**src/rtl/seven_segment_driver.sv**
```systemverilog
// ============================================================================
//  Module      : seven_segment_driver
//  Description : Registered hex-to-seven-segment decoder with lamp-test,
//                blanking, load enable and selectable output polarity.
//  Revision    : 1.0 - initial release
// ============================================================================
`default_nettype none

module seven_segment_driver #(
    parameter int ACTIVE_LOW = 0
) (
    input  logic       clk,
    input  logic       rst,
    input  logic       en,
    input  logic       blank,
    input  logic       lamp_test,
    input  logic [3:0] hex_in,
    output logic [6:0] seg_out
);

    localparam logic [6:0] C_ALL_OFF  = 7'h00;
    localparam logic [6:0] C_ALL_ON   = 7'h7F;
    // XOR mask applied at the register so every loaded value carries the polarity
    localparam logic [6:0] C_POL_MASK = (ACTIVE_LOW != 0) ? 7'h7F : 7'h00;

    logic [6:0] w_decoded;
    logic [6:0] r_seg;

    // Segment order {a,b,c,d,e,f,g}, active-high sense
    always_comb begin
        w_decoded = C_ALL_OFF;
        case (hex_in)
            4'h0: w_decoded = 7'h7E;
            4'h1: w_decoded = 7'h30;
            4'h2: w_decoded = 7'h6D;
            4'h3: w_decoded = 7'h79;
            4'h4: w_decoded = 7'h33;
            4'h5: w_decoded = 7'h5B;
            4'h6: w_decoded = 7'h5F;
            4'h7: w_decoded = 7'h70;
            4'h8: w_decoded = 7'h7F;
            4'h9: w_decoded = 7'h73;
            4'hA: w_decoded = 7'h77;
            4'hB: w_decoded = 7'h1F;
            4'hC: w_decoded = 7'h4E;
            4'hD: w_decoded = 7'h3D;
            4'hE: w_decoded = 7'h4F;
            4'hF: w_decoded = 7'h47;
            default: w_decoded = C_ALL_OFF;
        endcase
    end

    always_ff @(posedge clk) begin
        if (rst) begin
            r_seg <= C_ALL_OFF ^ C_POL_MASK;
        end else if (lamp_test) begin
            r_seg <= C_ALL_ON ^ C_POL_MASK;
        end else if (blank) begin
            r_seg <= C_ALL_OFF ^ C_POL_MASK;
        end else if (en) begin
            r_seg <= w_decoded ^ C_POL_MASK;
        end
    end

    assign seg_out = r_seg;

endmodule

`default_nettype wire

```
**config.mk**
```make
export PLATFORM = ihp-sg13g2
export DESIGN_NAME = seven_segment_driver
export DESIGN_NICKNAME = d
export VERILOG_FILES = /design/src/rtl/seven_segment_driver.sv
export SDC_FILE = /design/constraint.sdc
export NUM_CORES = 1
export LEC_CHECK = 0
export ABC_AREA = 1
export BUFFER_PORTS_ARGS = -buffer_cell sg13g2_buf_4
export CAP_MARGIN = 25
export CORE_AREA = 35 35 98 101
export CTS_CLUSTER_SIZE = 7
export DETAILED_ROUTE_END_ITERATION = 6
export DIE_AREA = 0 0 133 136
export HOLD_SLACK_MARGIN = 0.12
export PLACE_DENSITY = 0.45
export SKIP_CTS_REPAIR_TIMING = 1
export SYNTH_ARGS = -nofsm -noshare
export SYNTH_HDL_FRONTEND = slang
export SYNTH_SLANG_ARGS = --single-unit
export TNS_END_PERCENT = 5
```
**constraint.sdc**
```tcl
create_clock -name clk -period 1 [get_ports clk]
set_input_delay 0.25 -clock clk [delete_from_list [all_inputs] [get_ports clk]]
set_output_delay 0.25 -clock clk [all_outputs]
set_load 0.01 [all_outputs]
```
# Yosys cells after proc, flatten, opt, wreduce, memory -nomap -nowiden
# Memory sizes are Yosys's and may differ from the RTL's.
# Index checks and enable logic that the tools add are counted.
[classes] addsub=0 multipliers=0 n_div=0 order_cmp=0 eq_ne=0 shift=0 mux=3 bitwise=0 reduce_logical=1
[ops] operator="two-way mux 7 bit" n=3
[ops] operator="nonzero test 3 bit" n=1
[totals] register_bits=7 latch_bits=0 ram_bits=0 mem_bits_ro=112 in_bits=9 output_inout_bits=7 wordCells=6 mem_count=1
[mem_list] name="(name not given)" words=16 word_bits=7 read_ports=1 rd_ports_with_merged_regs=0 wr=0 line="32" text="case (hex_in)"

# Depth between registers and ports, before layout
# Gate-level depths: netlist of the first run.
# An unclocked memory read counts as a cell.
[depth] ltp_word=4 depth_mapped=7 ltp_nobuf=7

# Least setup slack after synthesis of the first run
# Ideal clock, no wire load.
[synth_timing] path_kind="input -> register" startpoint="in hex_in[1]" endpoint="reg r_seg[5] (netlist: seg_out[5])" setup_ns=0.120 arrival_ns=0.591 required_time_ns=0.880 path_slack_ns=0.290 cell_stages=7 path_buffers=0 cell_sequence="inv_4 -> nand2_2 -> o21ai_1 -> nor2b_1 -> nor2_1 -> nor2b_1 -> nor2_1"
[synth_via] elab_chain_len=4
[synth_lines] element="start: declaration" line="17" text="input logic [3:0] hex_in,"
[synth_lines] element="memory read (16 x 7 bit)"
[synth_lines] element="two-way mux 7 bit" line="60" text="end else if (en) begin"
[synth_lines] element="two-way mux 7 bit" line="58" text="end else if (blank) begin"
[synth_lines] element="two-way mux 7 bit" line="56" text="end else if (lamp_test) begin"
[synth_lines] element="end signal: assignment" line="57" text="r_seg <= C_ALL_ON ^ C_POL_MASK;"
[synth_lines] element="end signal: assignment" line="59" text="r_seg <= C_ALL_OFF ^ C_POL_MASK;"
[synth_lines] element="end signal: assignment" line="61" text="r_seg <= w_decoded ^ C_POL_MASK;"
[synth_lines] element="end: declaration" line="27" text="logic [6:0] r_seg;"
# Every way passes these cells. The select of a mux whose other input is x is not followed.
# A chain may end at the register's enable or synchronous reset.

# Worst setup path after layout of the first run
[layout_timing] startpoint="in hex_in[2]" endpoint="reg r_seg[5] (netlist: seg_out[5])"
# Same word-level chain as after synthesis.

==> results of run 1 <==
layout make-up:
class | count | area share
multi-input combinational | 57 | 0.423
inverter | 4 | 0.0279
sequential | 7 | 0.293
tie | 7 | 0.0433
timing repair buffer | 15 | 0.186
clock buffer | 3 | 0.0232
clock inverter | 1 | 0.00464
placed cells by master (no fill, tap or decap), drive strengths merged:
cell	count
a22oi	1
nand2	20
a21oi	16
nor2b	3
buf	18
tiehi	7
nand3	6
nor2	5
dfrbpq	7
nand2b	3
o21ai	3
inv	5
cells by family (layout without fill, tap and decap cells):
family	Yosys count	after routing	share of synthesized area
flip-flops	7	7	0.391
AND/OR/NAND/NOR	37	37	0.355
buffers and inverters	4	23	0.0372
other	1	7	0.00826
AO/OA/AOI/OAI	20	20	0.209
path summary, 6_finish.rpt:
path / from / to / slack [ns] / cells past startpoint
hold / removal: rst / seg_out[1] / 0.25 / 2
setup / recovery: hex_in[2] / seg_out[5] / 0.31 / 7
hold reg to reg: seg_out[0] / seg_out[0] / 0.35 / 2
setup reg to reg: seg_out[5] / seg_out[5] / 0.49 / 3
layer usage:
layer	vias to the layer above	routed length, um	part of all wire	GRT usage
Metal5	-	0	0	0
Metal4	0	13	0.0063	0
Metal3	4	1160	0.57	0.0317
Metal2	227	873	0.43	0.0307
Metal1	279	-	-	-
power breakdown:
group	total [mW]	switching, mW	internal (mW)
Combinational	0.122	0.0632	0.0586
Clock	0.129	0.0665	0.0623
Sequential	0.402	0.00597	0.396
per-stage QoR:
stage / util / instances / power, mW / setup slack, ns
3_3_place_gp: 0.300 / 90 / 0.533 / 0.130
3_5_place_dp: 0.300 / 90 / 0.532 / 0.137
4_1_cts: 0.308 / 94 / 0.658 / 0.292
2_1_floorplan: - / 75 / 0.465 / 0.290
6_report: 0.308 / 94 / 0.653 / 0.305
5_1_grt: 0.308 / 94 / 0.682 / 0.259
critical path, cell delays in order:
cell and delay, ns:
buf_4 0.10, nand2_2 0.06, o21ai_1 0.12, nor2b_1 0.06, nor2_1 0.06, nor2b_1 0.04
nor2_1 0.04
==> run summary, run 1 <==
count of final hold-check violations: 0
vias in the first global route: 519
Layout area overhead: 33.5%
Overflow after GRT: 0
FP Rows: 16
synth cell count leaders: 18 x nand2_1, 16 x a21oi_1, 7 x dfrbpq_1
RSZ-0062 raised after global routing: no
worst skew pair latency: 0.15 ns
vias per cell: 5.43
CTS clk-pin slew, worst paths: 0.05 ns
Synth Register Bits: 7
I/O Pins: 16
Slew Limit Fails: 0
critical path arrival: 0.73 ns
antenna fix cells: 0
Synth area leaders: dfrbpq_1 39%, a21oi_1 17%, nand2_1 15%, nand3_1 6.2%, nor2_2 3.7%
final critical-path share of the clock period: 0.695
IO buf count: 15
# setup viols final: 0
clk sinks: 7
CTS tree: built
area leader, netlist: dfrbpq_1
CTS Buf Count: 3
footprint of the multi-input gates: 495 um2
DRC: 0
Core ar.: 3800 um2
htree depth: 1
max reg flops: 7
minimum period implied by the final worst setup slack: 0.695 ns
Netlist Area Pre-Place: 878 um2
Cells after Synth: 69
height of the chip: 136 um
clk buf depth: 2
initial antenna violation count: 0
average size of a mapped cell: 12.7 um2
largest net degree at the start of global routing: 9
Worst setup EP type: flop
WL/cell: 21.8 um
Final #Nets: 104
DR pass1 iterations: 3
Primary FF master, synth: dfrbpq_1
register area: 343 um2
Die X: 133 um
via count: 510
Slew @ Worst Pin: 0.152 ns
starting DRC count in detailed routing: 14
GP Congestion: 0.473
Total GRT Usage: 0.0157
Rel. slew slack: 0.939
crit path kind: input port to flop
Cell variety after synth: 15
Worst Path Max Fanout: 8
leakage: 169 nW
Worst VDD drop: 1.53 mV
post-DP HPWL: 1740 um
hold_ws: 0.248 ns
Max-cap violations: 0
P per Cell Area: 557 nW/um2
root buf cell: buf_2
first-pass GRT wire length: 3090 um
setup TNS: 0 ns
fillers: 267
HP Class: input port to flop
Critical Path RT: 1.03 ns
pins over their fanout limit: 0
clk_skew: 0 ns
fraction of layout cells with a size suffix above 1: 0.277
status: completed
tapcells inserted: 0
final instance area: 1170 um2
Seq/Total Area, Yosys: 0.391
FMAX: 1440 MHz
total routed wirelength: 2050 um
ANT nets after route: 0
Die ar.: 18100 um2
placed instance area: 1140 um2
synth warn: 1
most frequent cell after synthesis: nand2_1
Setup crit start kind: input port
Initial Utilization: 0.231
top-area cell type share of the netlist area: 0.391
Power figures use the tool's default switching activity.
==> run 2, diff against run 1 <==
==> constraint.sdc (replaced) <==
create_clock -name clk -period 0.8 [get_ports clk]
set_input_delay 0.2 -clock clk [delete_from_list [all_inputs] [get_ports clk]]
set_output_delay 0.2 -clock clk [all_outputs]
set_load 0.01 [all_outputs]
==> run 2 against run 1 <==
  * Clock power grew 22%
  * Wire length is 1.6% higher
  * Non-clock buffer count rose by 1
  * Register-to-register slack lost 0.21 ns
  * Sequential power rose by 25%
  * Critical path depth is the same
  * Die area is the same
  * Final area increased by 0.62%
  * Sequential cell count stayed put
  * Worst setup slack got worse by 0.16 ns
  * Critical path type unchanged
  * Largest power group unchanged
==> run summary, run 2 (synthesized netlist as in run 1, its figures left out) <==
sequential share of power: 0.618
CTS Buf Count: 3
initial antenna violation count: 0
FMAX: 1540 MHz
vias per cell: 5.35
crit-path cells: buf_4, nand2_2, o21ai_1, nor2b_1, nor2_1, nor2b_1, nor2_1
Critical Path RT: 0.84 ns
root buf cell: buf_2
pins over their fanout limit: 0
HP Class: input port to flop
I/O Pins: 16
Total GRT Usage: 0.0167
antenna fix cells: 0
FP Rows: 16
Die X: 133 um
Max-cap violations: 0
DR pass1 iterations: 4
footprint of the multi-input gates: 495 um2
max reg flops: 7
P per Cell Area: 691 nW/um2
Layout area overhead: 34.3%
starting DRC count in detailed routing: 9
Overflow after GRT: 0
RSZ-0062 raised after global routing: no
htree depth: 1
fraction of layout cells with a size suffix above 1: 0.274
final critical-path share of the clock period: 0.814
R2R setup slack: 0.28 ns
clk sinks: 7
GP Congestion: 0.476
CTS clk-pin slew, worst paths: 0.05 ns
placed cells: 91
Setup crit start kind: input port
Slew Limit Fails: 0
worst hold stages: 2
leakage: 168 nW
total routed wirelength: 2080 um
WL/cell: 21.9 um
commonest non-fill, non-tap cell in the layout: nand2_1
FF-to-FF Start: seg_out[5]
clock power share: 0.193
crit path from: hex_in[2]
worst skew pair latency: 0.15 ns
critical path arrival: 0.69 ns
fillers: 272
Largest stage delay, worst path: 0.13 ns
post-DP HPWL: 1750 um
Worst setup EP type: flop
critical path's slowest cell: o21ai_1
Crit Reg-Reg Endpoint: seg_out[5]
Switching Fraction: 0.205
buffers and inverters on the worst path: 1
Initial Utilization: 0.231
Sw Pwr: 0.167 mW
clk_skew: 0 ns
CTS tree: built
ANT nets after route: 0
Crit. path cell count: 7
Logic pwr share: 0.189
via count: 508
clk buf depth: 2
most frequent cells in the layout: 18 x nand2_1, 16 x a21oi_1, 15 x buf_4
Worst setup endpoint: seg_out[5]
Worst VDD drop: 1.11 mV
Top delay family on crit path: simple AND/OR/NAND/NOR gates
IO buf count: 15
# setup viols final: 0
status: completed
Rel. slew slack: 0.941
tapcells inserted: 0
minimum period implied by the final worst setup slack: 0.651 ns
Slew @ Worst Pin: 0.149 ns
vias in the first global route: 547
Worst Path Max Fanout: 8
Die ar.: 18100 um2
largest net degree at the start of global routing: 9
count of final hold-check violations: 0
height of the chip: 136 um
first-pass GRT wire length: 3200 um
fin util: 0.310
Non-Filler Instances: 95
worst r2r path cells: 3
register area: 343 um2
Final #Nets: 105
Int Pwr: 0.648 mW
DRC: 0
Core ar.: 3800 um2
crit path kind: input port to flop
run 2: changes by cell type in the layout (fill, tap and decap cells not counted), sizes merged:
cell  change
buf       +1
run 2: through the flow:
| step | setup TNS, ns | hold WS, ns | total power [mW] | worst slack, ns | instance area, um2 |
|---|---|---|---|---|---|
| final | 0 | 0.200 | 0.815 | 0.149 | 1180 |
| after global placement | -0.0388 | 0.339 | 0.667 | -0.0233 | 1150 |
| after detailed placement | -0.0134 | 0.336 | 0.666 | -0.0134 | 1150 |
| after global routing | 0 | 0.195 | 0.855 | 0.0723 | 1180 |
| after floorplan | 0 | 0.253 | 0.581 | 0.140 | 922 |
| after CTS | 0 | 0.196 | 0.827 | 0.145 | 1180 |
run 2: per-layer routing:
| metal | track usage | wire, um | vias to the layer above |
|---|---|---|---|
| Metal5 | 0 | 0 | - |
| Metal4 | 0 | 7 | 0 |
| Metal3 | 0.0340 | 1220 | 2 |
| Metal2 | 0.0322 | 856 | 225 |
| Metal1 | - | - | 281 |
run 2: layout make-up:
cell class                      count  area share
Sequential cell                     7       0.291
Inverter                            4      0.0277
Clock inverter                      1     0.00462
Timing Repair Buffer               16       0.191
Clock buffer                        3      0.0231
Tie cell                            7      0.0431
Multi-Input combinational cell     57       0.420
run 2: worst min-delay path by stage:
stage,startpoint,end,slack (ns)
6_report,rst,seg_out[1],0.20
5_1_grt,rst,seg_out[6],0.20
4_1_cts,rst,seg_out[2],0.20
3_5_place_dp,seg_out[1],seg_out[1],0.34
3_3_place_gp,seg_out[2],seg_out[2],0.34
2_1_floorplan,rst,seg_out[0],0.25
run 2: worst reg2reg max path, stage delays in order (launching register included):
cell and delay (ns):
dfrbpq_1 0.18, a21oi_1 0.08, nor2b_1 0.11, nor2_1 0.03
run 2: power by group through the flow:
stage	sequential (mW)	clock, mW	combinational (mW)
2_1_floorplan	0.513	0	0.0679
3_3_place_gp	0.509	0	0.158
3_5_place_dp	0.509	0	0.157
4_1_cts	0.504	0.166	0.157
5_1_grt	0.505	0.176	0.174
6_report	0.504	0.157	0.154
==> run 3, diff against run 2 <==
--- a/config.mk
+++ b/config.mk
@@ -5,7 +5,7 @@
 export SDC_FILE = /design/constraint.sdc
 export NUM_CORES = 1
 export LEC_CHECK = 0
-export ABC_AREA = 1
+export ABC_AREA = 0
 export BUFFER_PORTS_ARGS = -buffer_cell sg13g2_buf_4
 export CAP_MARGIN = 25
 export CORE_AREA = 35 35 98 101
@@ -13,7 +13,7 @@
 export DETAILED_ROUTE_END_ITERATION = 6
 export DIE_AREA = 0 0 133 136
 export HOLD_SLACK_MARGIN = 0.12
-export PLACE_DENSITY = 0.45
+export PLACE_DENSITY = 0.5
 export SKIP_CTS_REPAIR_TIMING = 1
 export SYNTH_ARGS = -nofsm -noshare
 export SYNTH_HDL_FRONTEND = slang
==> run 3 against run 2 <==
  * First-iteration DRC count grew to 3.1 times the previous value
  * Final area grew 21%
  * Largest power group unchanged
  * Synthesized cell count grew 5.8%
  * Sequential cell count is the same
  * Critical endpoint unchanged
  * Non-clock buffer count grew 20
  * Clock power is essentially flat
  * Die area is the same
  * Critical path type unchanged
  * Clock skew is the same
  * Cell count grew 21%
==> run summary, run 3 <==
Core ar.: 3800 um2
worst hold stages: 2
Min-Delay Startpoint: rst
Cells after Synth: 73
first-pass GRT wire length: 3600 um
Worst setup EP type: flop
placed instance area: 1390 um2
crit path from: hex_in[0]
average size of a mapped cell: 14.5 um2
Seq/Total Area, Yosys: 0.324
HP Class: input port to flop
Primary FF master, synth: dfrbpq_1
FP Rows: 16
Synth Register Bits: 7
synth cell count leaders: 10 x a21oi_1, 10 x o21ai_1, 7 x dfrbpq_1
worst r2r path cells: 2
vias in the first global route: 623
ANT nets after route: 0
FMAX: 1480 MHz
Initial Utilization: 0.278
# setup viols final: 0
Critical Path RT: 0.83 ns
fraction of layout cells with a size suffix above 1: 0.278
clk_skew: 0 ns
Final #Nets: 125
Slew @ Worst Pin: 0.139 ns
pins over their fanout limit: 0
Die X: 133 um
Rel. slew slack: 0.945
P per Cell Area: 607 nW/um2
Slew Limit Fails: 0
clk buf depth: 2
post-DP HPWL: 2010 um
root buf cell: buf_2
setup TNS: 0 ns
hold_ws: 0.183 ns
hold endpoint: seg_out[2]
Die ar.: 18100 um2
Max-cap violations: 0
Netlist Area Pre-Place: 1060 um2
count of final hold-check violations: 0
critical path arrival: 0.71 ns
leakage: 154 nW
DR pass1 iterations: 4
Synth area leaders: dfrbpq_1 32%, a21oi_1 8.6%, o21ai_1 8.6%, nor2b_2 7.2%, buf_8 6.7%
CTS Buf Count: 3
initial antenna violation count: 0
Crit Reg-Reg Endpoint: seg_out[3]
CTS tree: built
R2R setup slack: 0.26 ns
max reg flops: 7
antenna fix cells: 0
starting DRC count in detailed routing: 28
Cell variety after synth: 23
clk sinks: 7
fin util: 0.374
commonest non-fill, non-tap cell in the layout: buf_1
largest net degree at the start of global routing: 9
minimum period implied by the final worst setup slack: 0.676 ns
FF-to-FF Start: seg_out[3]
Total GRT Usage: 0.0184
Setup crit start kind: input port
dpl ws: -0.0452 ns
Layout area overhead: 34.5%
worst skew pair latency: 0.14 ns
Overflow after GRT: 0
total routed wirelength: 2350 um
via count: 586
WL/cell: 20.4 um
htree depth: 1
tapcells inserted: 0
crit path kind: input port to flop
Worst VDD drop: 1.33 mV
CTS clk-pin slew, worst paths: 0.05 ns
final critical-path share of the clock period: 0.845
status: completed
top-area cell type share of the netlist area: 0.324
GP Congestion: 0.489
height of the chip: 136 um
IO buf count: 15
synth warn: 1
setup ws final: 0.124 ns
most frequent cells in the layout: 18 x buf_1, 15 x buf_4, 10 x o21ai_1, 10 x a21oi_1
vias per cell: 5.10
Worst Path Max Fanout: 8
I/O Pins: 16
final instance area: 1420 um2
DRC: 0
area leader, netlist: dfrbpq_1
RSZ-0062 raised after global routing: no
run 3: cell count changes in the layout (fill, tap and decap cells not counted), moves of 3 or more:
cell	delta
a21oi_1	-6
a221oi_1	+3
buf_1	+17
nand2_1	-14
nand2b_1	+3
nor2b_2	+5
o21ai_1	+7
or2_1	+3
run 3: critical path, stage by stage:
cell,delay [ns]
buf_4,0.08
buf_8,0.08
nand2_2,0.03
o21ai_1,0.04
a221oi_1,0.16
or2_1,0.11
run 3: worst max-delay path by stage:
| stage | end | slack [ns] | depth (start not counted) |
|---|---|---|---|
| after global routing | seg_out[5] | 0.08 | 6 |
| after global placement | seg_out[5] | -0.03 | 6 |
| after floorplan | seg_out[0] | 0.08 | 5 |
| after detailed placement | seg_out[5] | -0.05 | 6 |
| after CTS | seg_out[5] | 0.11 | 6 |
| final | seg_out[5] | 0.12 | 6 |
run 3: layer usage:
metal,GRT usage,vias to the layer above,wire (um)
Metal1,-,334,-
Metal2,0.0418,246,1160
Metal3,0.0326,6,1170
Metal4,0,0,22
Metal5,0,-,0
run 3: where the power goes:
group	internal, mW	switching [mW]
Clock	0.0778	0.0813
Combinational	0.108	0.0888
Sequential	0.499	0.00869
Total	0.685	0.179
run 3: kinds of logic after synthesis:
family | share of synthesized area
and+or+nand+nor | 0.310
buffers and inverters | 0.136
DFF | 0.324
other | 0.00686
AOI/OAI and AO/OA | 0.223
run 3: through the flow:
stage          cells  total power, mW
3_3_place_gp     111            0.714
2_1_floorplan     79            0.624
5_1_grt          115            0.911
4_1_cts          115            0.877
3_5_place_dp     111            0.715
6_report         115            0.864
run 3: cell type report:
| cell class | instances | area [um2] |
|---|---|---|
| Timing Repair Buffer | 36 | 405 |
| Clock buffer | 3 | 27.2 |
| Tie cell | 7 | 50.8 |
| Fill cell | 266 | 2380 |
| Sequential cell | 7 | 343 |
| Clock inverter | 1 | 5.44 |
| Inverter | 4 | 27.2 |
| Multi-Input combinational cell | 57 | 564 |
